## config.mk

```make
export PLATFORM = ihp-sg13g2
export DESIGN_NAME = if_fetch
export DESIGN_NICKNAME = d
export VERILOG_FILES = /design/src/rtl/if_fetch_pkg.sv /design/src/rtl/fetch_fifo.sv /design/src/rtl/if_fetch.sv
export SDC_FILE = /design/constraint.sdc
export NUM_CORES = 1
export LEC_CHECK = 0
export BUFFER_PORTS_ARGS = -buffer_cell sg13g2_buf_1
export CORE_MARGIN = 35
export CORE_UTILIZATION = 61
export DETAILED_ROUTE_END_ITERATION = 8
export PLACE_DENSITY = 0.85
export SLEW_MARGIN = 15
export SYNTH_ARGS = -nofsm -noshare
export SYNTH_HDL_FRONTEND = slang
export SYNTH_HIERARCHICAL = 1
export SYNTH_SLANG_ARGS = --single-unit
```

## constraint.sdc

```tcl
create_clock -name clk -period 4.2 [get_ports clk]
set_clock_uncertainty 0.2 [all_clocks]
set_input_delay 0.42 -clock clk [delete_from_list [all_inputs] [get_ports clk]]
set_output_delay 0.42 -clock clk [all_outputs]
set_load 0.02 [all_outputs]
```

## src/rtl/if_fetch_pkg.sv

```systemverilog
// Shared fetch-stage types and default constants for the instruction fetch slice.
package if_fetch_pkg;

  localparam int unsigned ADDR_W_DEF   = 16;
  localparam int unsigned INST_W_DEF   = 16;
  localparam logic [15:0] RESET_PC_DEF = 16'h0000;
  localparam logic [15:0] NOP_INST_DEF = 16'h0000;

  typedef enum logic [1:0] {
    IDLE = 2'd0,
    REQ  = 2'd1,
    WAIT = 2'd2,
    DROP = 2'd3
  } fetch_state_t;

endpackage

```

## src/rtl/fetch_fifo.sv

```systemverilog
// Small synchronous FIFO used as the fetch prefetch buffer; clear wins over push.
module fetch_fifo #(
  parameter int unsigned WIDTH = 32,
  parameter int unsigned DEPTH = 2
) (
  input  logic                     clk,
  input  logic                     rst,
  input  logic                     push,
  input  logic                     pop,
  input  logic                     clear,
  input  logic [WIDTH-1:0]         din,
  output logic [WIDTH-1:0]         head,
  output logic [$clog2(DEPTH):0]   count,
  output logic                     full,
  output logic                     empty
);

  localparam int unsigned PTR_W = $clog2(DEPTH);
  localparam int unsigned CNT_W = $clog2(DEPTH) + 1;

  logic [WIDTH-1:0] mem [DEPTH];
  logic [PTR_W-1:0] wr_ptr;
  logic [PTR_W-1:0] rd_ptr;

  // DEPTH is a power of two, so pointer overflow is the modulo wrap.
  always_ff @(posedge clk) begin
    if (rst || clear) begin
      wr_ptr <= '0;
      rd_ptr <= '0;
      count  <= '0;
    end else begin
      if (push) wr_ptr <= wr_ptr + 1'b1;
      if (pop)  rd_ptr <= rd_ptr + 1'b1;
      if (push && !pop)      count <= count + 1'b1;
      else if (!push && pop) count <= count - 1'b1;
    end
  end

  always_ff @(posedge clk) begin
    if (push && !clear) mem[wr_ptr] <= din;
  end

  assign head  = mem[rd_ptr];
  assign full  = (count == CNT_W'(DEPTH));
  assign empty = (count == '0);

endmodule

```

## src/rtl/if_fetch.sv

```systemverilog
// Instruction fetch stage: owns the PC, issues one outstanding imem read at a time,
// buffers returned words in a prefetch FIFO and drives the registered IF/ID boundary.
module if_fetch
  import if_fetch_pkg::*;
#(
  parameter int unsigned       ADDR_W     = ADDR_W_DEF,
  parameter int unsigned       INST_W     = INST_W_DEF,
  parameter int unsigned       FIFO_DEPTH = 2,
  parameter logic [ADDR_W-1:0] RESET_PC   = ADDR_W'(RESET_PC_DEF),
  parameter logic [INST_W-1:0] NOP_INST   = INST_W'(NOP_INST_DEF)
) (
  input  logic              clk,
  input  logic              rst,
  input  logic              stall_i,
  input  logic              flush_i,
  input  logic [ADDR_W-1:0] redirect_pc_i,
  output logic              imem_req_o,
  output logic [ADDR_W-1:0] imem_addr_o,
  input  logic              imem_gnt_i,
  input  logic              imem_rvalid_i,
  input  logic [INST_W-1:0] imem_rdata_i,
  output logic [ADDR_W-1:0] id_pc_o,
  output logic [INST_W-1:0] id_inst_o,
  output logic              id_valid_o,
  output fetch_state_t      dbg_state
);

  localparam int unsigned CNT_W = $clog2(FIFO_DEPTH) + 1;

  // Handshake: imem_req_o stays high with a stable imem_addr_o until a cycle
  // where imem_gnt_i=1; the matching imem_rvalid_i arrives in a later cycle.

  fetch_state_t state, state_n;

  logic [ADDR_W-1:0]        fetch_pc;
  logic [ADDR_W-1:0]        issued_pc;
  logic                     fifo_push;
  logic                     fifo_pop;
  logic [ADDR_W+INST_W-1:0] fifo_head;
  logic [CNT_W-1:0]         fifo_count;
  logic                     fifo_full;
  logic                     fifo_empty;

  always_ff @(posedge clk) begin
    if (rst) state <= IDLE;
    else     state <= state_n;
  end

  // Flush only redirects the FSM; a granted fetch must still drain through DROP.
  always_comb begin
    state_n = state;
    unique case (state)
      IDLE: if (!flush_i && fifo_count < CNT_W'(FIFO_DEPTH)) state_n = REQ;
      REQ: begin
        if (imem_gnt_i)   state_n = flush_i ? DROP : WAIT;
        else if (flush_i) state_n = IDLE;
      end
      WAIT: begin
        if (imem_rvalid_i) state_n = IDLE;
        else if (flush_i)  state_n = DROP;
      end
      DROP: if (imem_rvalid_i) state_n = IDLE;
      default: state_n = IDLE;
    endcase
  end

  always_ff @(posedge clk) begin
    if (rst) begin
      fetch_pc  <= RESET_PC;
      issued_pc <= '0;
    end else if (flush_i) begin
      fetch_pc <= redirect_pc_i;
    end else if (state == REQ && imem_gnt_i) begin
      fetch_pc  <= fetch_pc + 1'b1;
      issued_pc <= fetch_pc;
    end
  end

  assign imem_req_o  = (state == REQ);
  assign imem_addr_o = fetch_pc;
  assign dbg_state   = state;

  assign fifo_push = (state == WAIT) && imem_rvalid_i && !flush_i;
  assign fifo_pop  = !flush_i && !stall_i && !fifo_empty;

  fetch_fifo #(
    .WIDTH (ADDR_W + INST_W),
    .DEPTH (FIFO_DEPTH)
  ) u_fifo (
    .clk   (clk),
    .rst   (rst),
    .push  (fifo_push),
    .pop   (fifo_pop),
    .clear (flush_i),
    .din   ({issued_pc, imem_rdata_i}),
    .head  (fifo_head),
    .count (fifo_count),
    .full  (fifo_full),
    .empty (fifo_empty)
  );

  // The slot is reserved at issue time, so a push can never find the FIFO full.
  a_no_overflow: assert property (@(posedge clk) disable iff (rst) !(fifo_push && fifo_full));

  always_ff @(posedge clk) begin
    if (rst) begin
      id_pc_o    <= '0;
      id_inst_o  <= NOP_INST;
      id_valid_o <= 1'b0;
    end else if (flush_i) begin
      id_inst_o  <= NOP_INST;
      id_valid_o <= 1'b0;
    end else if (!stall_i) begin
      if (fifo_pop) begin
        id_pc_o    <= fifo_head[ADDR_W+INST_W-1:INST_W];
        id_inst_o  <= fifo_head[INST_W-1:0];
        id_valid_o <= 1'b1;
      end else begin
        id_inst_o  <= NOP_INST;
        id_valid_o <= 1'b0;
      end
    end
  end

endmodule

```

* Word-level counts from Yosys, hierarchy flattened
Memories as Yosys holds them, arrays and structs flattened. A register that Yosys moved wholly into a read port is not among the register bits.
Cells that the tools add are included.
Widths: inputs -> output; s select.
** Cells by class
- $lt $le $gt $ge :: 1
- Add/sub/neg operators :: 5
- Eq/ne operators :: 7
- Multiplexer cells :: 18
- Bitwise operators :: 2
- Reduce and logical (&&, ||, !) cells :: 23
** Operator list (count)
- $mux 16 :: 3
- $add 16x1->16 const B :: 1
- $mux 2 :: 8
- $logic_and 1x1->1 :: 9
- $pmux 2 s4 :: 1
- $mux 1 :: 6
- $logic_not 1->1 :: 5
- $eq 2x2->1 const B :: 2
- $logic_not 2->1 :: 2
- $ne 2x2->1 const B :: 2
- $reduce_and 4->1 :: 1
- $reduce_bool 2->1 :: 2
- $ne 3x2->1 const B :: 1
- $ne 3x3->1 const B :: 1
- $reduce_and 3->1 :: 1
- $add 1x1->1 const B :: 2
- $add 2x1->2 const B :: 1
- $eq 2x1->1 const B :: 1
- $lt 2x2->1 const B :: 1
- $not 1->1 :: 2
- $reduce_and 2->1 :: 1
- $reduce_or 2->1 :: 1
- $sub 2x1->2 const B :: 1
- $logic_or 1x1->1 :: 1
** Word-level totals
- Input port bits :: 38
- Flip-flop bits (word level) :: 71
- Output and inout port bits :: 52
- Bits in writable memories :: 64
- Memories :: 1
- Logic and storage cells :: 66
** Memory list
- u_fifo.mem :: depth 2, width 32, read ports 1, clocked after Yosys merged registers in 1, write ports 1, RTL line fetch_fifo.sv:21 : logic [WIDTH-1:0] mem [DEPTH];

* Longest topological paths before layout
Gate-level depths: netlist of run 1.
- Depth after elaboration :: 7
- Gate-level depth with buffers :: 8
- Gate-level depth less buffers :: 6

* By module
The synthesis of run 1 kept the hierarchy.
** Modules (own cells, without submodules)
- if_fetch :: cells an instance 323, seq. area each 3282.2 µm², area an instance 5558.7 µm², instances 1
- fetch_fifo :: cells an instance 197, seq. area each 3380.2 µm², area an instance 5506.7 µm², instances 1

* Worst setup path before layout of run 1
OpenSTA, ideal clock, no wires.
- Kind :: input to register
- From :: input port flush_i
- To :: memory u_fifo.mem[0][16]
- Path buffers :: 2
- Path slack :: 2493 ps
- Data required time :: 3878 ps
- Library setup time :: 122 ps
- Stages on the path :: 7
- Data arrival time :: 1385 ps
- Path through :: buf_2 > nor2_1 > and3_1 > inv_4 > nor3_2 > buf_8 > mux2_1
** On the way
- Cells in the longest elaborated chain, start to end :: 5
** RTL lines
- start, declared :: RTL line if_fetch.sv:15 : input logic flush_i,
- $logic_not 1->1 :: RTL line if_fetch.sv:83 : assign fifo_push = (state == WAIT) && imem_rvalid_i && !flush_i;
- $logic_and 1x1->1 :: RTL line if_fetch.sv:83
- via fifo_push :: RTL line if_fetch.sv:37 : logic fifo_push;
- $logic_and 1x1->1 :: RTL line fetch_fifo.sv:40 : if (push && !clear) mem[wr_ptr] <= din;
- $mux 1 :: RTL line fetch_fifo.sv:40
- $mux 1 (implied by the code) :: RTL line fetch_fifo.sv:40
- end, declared :: RTL line fetch_fifo.sv:21
The timed path passes the listed nets, and every way through them passes these cells.

* Final worst setup path of run 1
- From :: register state[0], in the netlist dbg_state[0]
- To :: memory u_fifo.mem[0][1]
** On the way
- Cells in the longest elaborated chain, start to end :: 6
** RTL lines
- start, declared :: RTL line if_fetch.sv:33 : fetch_state_t state, state_n;
- start signal, assigned :: RTL line if_fetch.sv:46 : else state <= state_n;
- $eq 2x2->1 :: RTL line if_fetch.sv:83
- $logic_and 1x1->1 (2 in series) :: RTL line if_fetch.sv:83
- via fifo_push :: RTL line if_fetch.sv:37
- $logic_and 1x1->1 :: RTL line fetch_fifo.sv:40
- $mux 1 :: RTL line fetch_fifo.sv:40
- $mux 1 (implied by the code) :: RTL line fetch_fifo.sv:40
The timed path passes the listed nets, and every way through them passes these cells.

==> results.toml, run 1 <==
[global_route]
antenna_found_initial = 0
track_usage_pct = 6.618
grt_pass1_vias = 4780
grt_max_degree = 17
grt_pass1_wl_microns = 32340
grt.overflow.total = 0

[setup_path]
crit_fanout = 8
path_cells = "nor2_1 > and3_1 > inv_4 > nor3_2 > buf_1 > buf_1 > mux2_1"
rr_startpoint = "dbg_state[0]"
crit_start = "dbg_state[0]"
critPathTopFamily = "buffers and inverters"
crit_buf_inv = 3
cp-end-kind = "flip-flop"
slowest_stage = "buf_1"
setup.worst_path.start_class = "flip-flop"
path_depth = 7
reg2reg_depth = 7
critPathMaxStageDelay_ps = 290
crit_end = "u_fifo/mem[0][1]"
crit_path_frequent_cell = "buf_1"
arrival_ps = 2040
regToRegEndpoint = "u_fifo/mem[0][1]"
crit_type = "reg2reg"
r2r_slack_ps = 2260
cp_data_required_time_ps = 4300

[run_status]
status = "finished, violations left"
violations = "fanout limit"

[synthesis]
syn-cell-area_sq_um = 11060
synth_warnings = 4
synthCells = 519
avgSynthCellArea_sq_um = 21.31

[route]
wl_metal2_microns = 11600
detail_route.vias_per_cell = 5.433
wirelength_microns = 21060
firstDrtPassIters = 4
wl_per_cell_microns = 25.13
antenna_left = 0
dr_wl_metal3_microns = 9123
dr.first_iter.drc_count = 200
route.vias.total = 4553
wl_metal4_microns = 333
drcViolationCount = 0

[pwr]
power.switching_mw = 0.4487
irDropWorstVdd_v = 0.001967
combPwrFrac_pct = 4.5
pwr_density_cell_nw_per_um2 = 205.5
p_leak_nw = 294.2
p_int_mw = 2.435
swShare_pct = 15.56
clkPwrFrac_pct = 32.3
seqPwrFrac_pct = 63.2

[final_layout]
syn_to_final_growth_pct = 26.89
fillers = 635
utilization_pct = 81.24
layout.cells.non_filler = 838
drive_gt1_share_pct = 6.683
nets = 870
diodes = 0

[die]
dieArea_sq_um = 41880
die_w_microns = 204.6
tapCellCount = 0
die_y_microns = 204.6
num_io_pins = 90
start_util_pct = 64.02
rows = 34
core_sq_um = 17270

[sta]
tightest_slew_ps = 377.8
fmax_mhz = 515.9
grt_setup_unrepaired = "no"
finalSetupTns_ps = 0
setup_viol = 0
report.final.slew_viol_count = 0
post-route-period-util_pct = 46.15
drv_fanout = 1
hold_viol_final = 0
finalHoldWorstSlack_ps = 14.99
max_slew_margin_pct = 84.93
layout_min_cycle_time_ps = 1938

[clocking]
clkLatencyLatePin_ps = 420
cts_sinks = 136
cts_root_buf = "buf_4"
cts_tree = "done"
postCtsSetupBuffers = 0
cts_buffers = 49
cts_max_level = 5
clk_path_buf_depth = 3
clk_pin_slew_worst_paths_ps = 40

[placement]
globalplace.congestion = 0.5272
dp_cells = 751
io_buffers = 89
dp_hpwl_microns = 16150

[hold_path]
hold_class = "in2reg"

[run]
maxCapViolCount = 0
==> worst min-delay path, cell delays in order <==
cell	delay [ps]
buf_1	50
nor2_1	90
nor3_2	50
==> power by group through the flow <==
stage,clock network [mW],registers (mW),logic (mW)
final,0.932,1.82,0.130
after floorplan,0,1.84,0.0726
after global routing,0.994,1.82,0.144
after CTS,0.937,1.82,0.125
after global placement,0,1.84,0.105
after detailed placement,0,1.84,0.109
==> flip-flops by register name, summed over array words and instances, names as in the netlist, named ones only <==
register,flops
imem_addr_o,16
u_fifo/wr_ptr,1
u_fifo/mem,64
dbg_state,2
id_pc_o,16
u_fifo/count,2
u_fifo/rd_ptr,1
id_valid_o,1
id_inst_o,16
issued_pc,16
==> layer usage <==
| metal | vias up | GRT usage, % | share of wire, % |
|---|---|---|---|
| Metal5 | - | 0 | 0 |
| Metal4 | 0 | 0 | 1.6 |
| Metal3 | 80 | 10.37 | 43 |
| Metal2 | 2065 | 16.75 | 55 |
| Metal1 | 2408 | - | - |
==> per-stage QoR <==
step | area (sq um) | worst slack [ps] | power [mW]
floorplan | 12030 | 2493 | 1.913
global placement | 12640 | 2062 | 1.944
detailed placement | 12640 | 1934 | 1.950
CTS | 13970 | 2273 | 2.884
global route | 14030 | 2178 | 2.961
finish | 14030 | 2262 | 2.884
==> timing repair <==
item / in CTS / in global routing
hold buffers: 26 / 4
resized for setup: 0 / 0
endpoints found under the hold margin: 35 / 6
==> cells in the final DEF (no fill, tap or decap), drive strengths merged <==
cell,instances
a22oi,17
a21oi,49
nand2b,2
dfrbpq,136
nand3b,2
tiehi,136
or2,1
and2,2
xnor2,14
a21o,2
xor2,4
inv,17
dlygate4sd3,30
and3,1
o21ai,8
nor2b,3
mux2,98
nor2,32
and4,1
nand4,4
buf,178
or4,1
nand2,76
nor4,4
nor3,14
nand3,5
or3,1
==> cell type report <==
class	instances	area (sq um)	area share, %
Sequential cell	136	6662	47.48
Multi-Input combinational cell	341	4003	28.52
Timing Repair Buffer	159	1426	10.16
Tie cell	136	987.0	7.034
Clock buffer	49	856.4	6.103
Inverter	9	54.43	0.3879
Clock inverter	8	43.55	0.3103
==> worst min-delay path by stage <==
stage	start	end	slack [ps]	depth (start not counted)
2_1_floorplan	issued_pc[0]	issued_pc[0]	90	2
3_3_place_gp	id_pc_o[7]	id_pc_o[7]	90	2
3_5_place_dp	id_pc_o[10]	id_pc_o[10]	90	2
4_1_cts	imem_rdata_i[12]	u_fifo/mem[0][12]	0.03	2
5_1_grt	redirect_pc_i[13]	imem_addr_o[13]	8	3
6_report	redirect_pc_i[13]	imem_addr_o[13]	10	3
Power figures use the tool's default switching activity.
==> run 2, diff against run 1 <==
--- a/config.mk
+++ b/config.mk
@@ -7,9 +7,9 @@
 export LEC_CHECK = 0
 export BUFFER_PORTS_ARGS = -buffer_cell sg13g2_buf_1
 export CORE_MARGIN = 35
-export CORE_UTILIZATION = 61
+export CORE_UTILIZATION = 51
 export DETAILED_ROUTE_END_ITERATION = 8
-export PLACE_DENSITY = 0.85
+export PLACE_DENSITY = 0.75
 export SLEW_MARGIN = 15
 export SYNTH_ARGS = -nofsm -noshare
 export SYNTH_HDL_FRONTEND = slang
==> constraint.sdc (replaced) <==
create_clock -name clk -period 1.7 [get_ports clk]
set_clock_uncertainty 0.2 [all_clocks]
set_input_delay 0.17 -clock clk [delete_from_list [all_inputs] [get_ports clk]]
set_output_delay 0.17 -clock clk [all_outputs]
set_load 0.02 [all_outputs]
==> run 2 against run 1 <==
Worst hold slack improved by 80 ps. Die area increased by 13%. Combinational power increased to 2.6 times the previous value. Via count increased by 0.29%. Flip-flop and latch count unchanged. Critical path depth increased by 2. Largest cell class unchanged. Highest routed layer unchanged. Power increased to 3.1 times the previous value. Wire length increased by 5.2%. Setup slack got worse by 2200 ps. Cell count increased by 2.9%. The flow still finishes with violations (fanout limit). Clock-buffer cell count unchanged.
==> results.toml, run 2 (synthesis gave the netlist of run 1 again) <==
[clocking]
clk_pin_slew_worst_paths_ps = 30
cts_root_buf = "buf_8"
cts_buffers = 49
cts_max_level = 5
clk_path_buf_depth = 3
clkLatencyLatePin_ps = 360
cts_tree = "done"
cts_sinks = 136

[route]
wirelength_microns = 22160
drcViolationCount = 0
route.vias.total = 4566
wl_per_cell_microns = 25.71
firstDrtPassIters = 4
antenna_left = 0
dr.first_iter.drc_count = 179
detail_route.vias_per_cell = 5.297

[final_layout]
utilization_pct = 71.04
largest_register_ffs = 64
fillers = 921
design_area_sq_um = 14990
multi_input_area_sq_um = 4003
syn_to_final_growth_pct = 35.52
final_cell_mix = "dfrbpq_1, tiehi, buf_1"
drive_gt1_share_pct = 8.469
diodes = 0
seqCellArea_sq_um = 6662
largest_register = "u_fifo/mem"
nets = 894

[sta]
drv_fanout = 1
setup_viol = 0
tightest_slew_ps = 272.2
max_slew_margin_pct = 89.14
layout_min_cycle_time_ps = 1631
fmax_mhz = 613.2
hold_viol_final = 0
grt_setup_unrepaired = "no"
post-route-period-util_pct = 95.94
report.final.slew_viol_count = 0

[die]
start_util_pct = 52.42
die_w_microns = 217.3
num_io_pins = 90
rows = 38
die_y_microns = 217.3
dieArea_sq_um = 47200
tapCellCount = 0
core_sq_um = 21100

[placement]
globalplace.congestion = 0.5285
placed_area_sq_um = 12750
dp_hpwl_microns = 16310
io_buffers = 89

[setup_path]
arrival_ps = 1670
crit_type = "in2reg"
crit_path_frequent_cell = "buf_1"
cp-end-kind = "flip-flop"
slowest_stage = "dlygate4sd3_1"
path_cells = "dlygate4sd3_1 > buf_1 > nor2_1 > and3_1 > inv_4 > nor3_2 > buf_2 > buf_1 > mux2_2"
critPathMaxStageDelay_ps = 360
setup.worst_path.start_class = "input port"
cp_data_required_time_ps = 1740
crit_fanout = 6

[pwr]
swShare_pct = 15.59
clkPwrFrac_pct = 44.8
p_int_mw = 7.435
seqPwrFrac_pct = 51.3
power.switching_mw = 1.373
p_leak_nw = 490.2
pwr_density_cell_nw_per_um2 = 587.7
power_mw = 8.808
combPwrFrac_pct = 3.9
irDropWorstVdd_v = 0.008310

[run_status]
violations = "fanout limit"
status = "finished, violations left"

[global_route]
grt.overflow.total = 0
grt_max_degree = 17
grt_pass1_wl_microns = 34580
track_usage_pct = 6.218
grt_pass1_vias = 5089
antenna_found_initial = 0

[run]
maxCapViolCount = 0

[hold_path]
hold_class = "reg2reg"
run 2: critical path, delay by kind of cell:
kind          cells  cell delay, ps
simple gates      3             440
mux               1             220
buf+inv           5             840
run 2: per-stage QoR:
stage	instances	hold slack (ps)	setup TNS, ps	setup slack [ps]
floorplan	653	27.90	0	242.9
global placement	763	87.53	0	33.58
detailed placement	763	90.81	-80.94	-30.21
CTS	862	69.68	0	16.25
global route	862	116.4	0	9.601
finish	862	95.03	0	69.08
run 2: final cells by class:
class	instances	share of cell area (%)
timing repair buffer	183	11.55
clock inverter	8	0.2906
tie	136	6.586
multi-input combinational	341	26.71
inverter	9	0.3753
sequential	136	44.46
clock buffer	49	10.04
run 2: final timing paths:
check                     from                end  slack, ps  cells after the start
hold / removal      id_pc_o[8]         id_pc_o[8]        100                      2
setup reg to reg  dbg_state[0]  u_fifo/mem[0][13]         90                      7
setup / recovery       flush_i  u_fifo/mem[0][13]         70                      9
hold reg to reg     id_pc_o[8]         id_pc_o[8]        100                      2
run 2: power groups by stage:
stage / registers [mW] / logic (mW) / clock network, mW
2_1_floorplan: 4.55 / 0.179 / 0
3_3_place_gp: 4.54 / 0.269 / 0
3_5_place_dp: 4.55 / 0.275 / 0
4_1_cts: 4.52 / 0.337 / 3.97
5_1_grt: 4.52 / 0.381 / 4.13
6_report: 4.52 / 0.344 / 3.95
run 2: per-layer routing:
metal,wire [microns],global-route usage (%),up-vias
Metal1,-,-,2458
Metal2,12290,15.80,2050
Metal3,9552,9.668,58
Metal4,315,0.03614,0
Metal5,0,0,-
run 2: timing repair:
action | in CTS | in global routing
setup buffers | 2 | 0
setup endpoints to repair | 21 | 4
cloned | 0 | 0
endpoints found under the hold margin | 65 | 0
pin swaps | 1 | 0
hold buffers | 40 | 0
resized for setup | 0 | 4
==> run 3, diff against run 2 <==
--- a/config.mk
+++ b/config.mk
@@ -10,6 +10,7 @@
 export CORE_UTILIZATION = 51
 export DETAILED_ROUTE_END_ITERATION = 8
 export PLACE_DENSITY = 0.75
+export REMOVE_ABC_BUFFERS = 1
 export SLEW_MARGIN = 15
 export SYNTH_ARGS = -nofsm -noshare
 export SYNTH_HDL_FRONTEND = slang
==> run 3 against run 2 <==
The run still ends with fanout limit unresolved. Critical path depth did not move. Register-to-register slack better by 60 ps. Cell count shrank 0.81%. Combinational power down 2%. Sequential power is essentially flat. Utilization is 0.086 points lower. Via count down 1.6%. Global-route usage decreased by 0.10 points.
==> results.toml, run 3 (synthesis gave the netlist of run 1 again) <==
[run_status]
status = "finished, violations left"
violations = "fanout limit"

[global_route]
grt.overflow.total = 0
track_usage_pct = 6.113
grt_pass1_vias = 4871
grt_pass1_wl_microns = 33850
antenna_found_initial = 0
grt_max_degree = 17

[die]
core_sq_um = 21100
dieArea_sq_um = 47200
start_util_pct = 52.42
rows = 38
num_io_pins = 90
tapCellCount = 0
die_w_microns = 217.3
die_y_microns = 217.3

[hold_path]
hold_class = "in2reg"

[final_layout]
largest_register_ffs = 64
syn_to_final_growth_pct = 35.36
final_cell_mix = "dfrbpq_1, tiehi, buf_1"
design_area_sq_um = 14970
diodes = 0
seqCellArea_sq_um = 6662
layout.cells.non_filler = 855
utilization_pct = 70.95
multi_input_area_sq_um = 4003
largest_register = "u_fifo/mem"
drive_gt1_share_pct = 8.304
fillers = 897
nets = 887

[placement]
placed_area_sq_um = 12820
globalplace.congestion = 0.5414
dp_cells = 761
dp_hpwl_microns = 16640
io_buffers = 89

[sta]
setup_viol = 0
drv_fanout = 1
post-route-period-util_pct = 93.39
fmax_mhz = 629.9
max_slew_margin_pct = 86.51
hold_viol_final = 0
report.final.slew_viol_count = 0
grt_setup_unrepaired = "no"
tightest_slew_ps = 338.3
layout_min_cycle_time_ps = 1588

[pwr]
p_leak_nw = 498.6
p_int_mw = 7.429
clkPwrFrac_pct = 44.8
power.switching_mw = 1.362
irDropWorstVdd_v = 0.004948
power_mw = 8.792
combPwrFrac_pct = 3.8
swShare_pct = 15.49
pwr_density_cell_nw_per_um2 = 587.3
seqPwrFrac_pct = 51.4

[route]
antenna_left = 0
drcViolationCount = 0
wirelength_microns = 21800
dr.first_iter.drc_count = 167
detail_route.vias_per_cell = 5.257
wl_per_cell_microns = 25.49
route.vias.total = 4495
firstDrtPassIters = 4

[setup_path]
crit_type = "in2reg"
cp_data_required_time_ps = 1740
crit_fanout = 8
slowest_stage = "dlygate4sd3_1"
cp-end-kind = "flip-flop"
crit_buf_inv = 5
arrival_ps = 1630
critPathTopFamily = "buffers and inverters"
critPathMaxStageDelay_ps = 370
path_cells = "dlygate4sd3_1 > buf_1 > nor2_1 > and3_1 > inv_4 > nor3_2 > buf_8 > buf_8 > mux2_2"
crit_path_frequent_cell = "buf_8"
setup.worst_path.start_class = "input port"

[clocking]
clk_pin_slew_worst_paths_ps = 20
cts_buffers = 49
cts_tree = "done"
clk_path_buf_depth = 3
cts_root_buf = "buf_8"
cts_sinks = 136
clkLatencyLatePin_ps = 360
cts_max_level = 5

[run]
maxCapViolCount = 0
## run 3: cell types whose count changed in the layout (fill, tap and decap cells not counted), sizes merged
cell	before	now
buf	192	189
dlygate4sd3	40	36
## run 3: repair_timing
| item | 4_1_cts | 5_1_grt |
|---|---|---|
| endpoints found under the hold margin | 50 | 0 |
| setup endpoints to repair | 0 | 1 |
| hold buffers | 36 | 0 |
| resized for setup | 0 | 0 |
| setup buffers | 0 | 1 |
## run 3: final cells by class
class | count | area share (%)
Clock buffer | 49 | 10.05
Clock inverter | 8 | 0.2909
Inverter | 9 | 0.3636
Multi-Input combinational cell | 341 | 26.74
Sequential cell | 136 | 44.51
Tie cell | 136 | 6.594
Timing Repair Buffer | 176 | 11.45
## run 3: through the flow
step,TNS [ps],setup WS (ps),hold slack (ps)
finish,0,112.4,4.974
detailed placement,0,129.1,89.99
floorplan,-27270,-545.0,22.72
CTS,0,117.3,10.89
global route,0,38.42,30.12
global placement,0,153.8,83.82
## run 3: metal layers
metal	track usage, %	routed length (microns)	up-vias
Metal1	-	-	2442
Metal2	15.03	11950	2003
Metal3	9.941	9661	50
Metal4	0	187	0
Metal5	0	0	-
## run 3: final timing paths
kind                                    from           endpoint  slack, ps  cells past startpoint
worst min-delay path                     rst      issued_pc[10]          5                      3
worst max register to register  dbg_state[0]  u_fifo/mem[0][14]        150                      7
worst max-delay path                 flush_i  u_fifo/mem[0][14]        110                      9
worst min register to register    id_pc_o[9]         id_pc_o[9]         90                      2
## run 3: power by group through the flow
stage,logic [mW],registers [mW],clock network [mW]
floorplan,0.159,4.55,0
detailed placement,0.277,4.55,0
finish,0.338,4.52,3.94
global placement,0.267,4.54,0
CTS,0.331,4.51,3.98
global route,0.372,4.52,4.13
## run 3: worst reg2reg max path, delay by kind of cell (launching register included)
kind | cells | stage delay [ps]
muxes | 1 | 180
DFF | 1 | 210
buffers and inverters | 3 | 290
and+or+nand+nor | 3 | 550
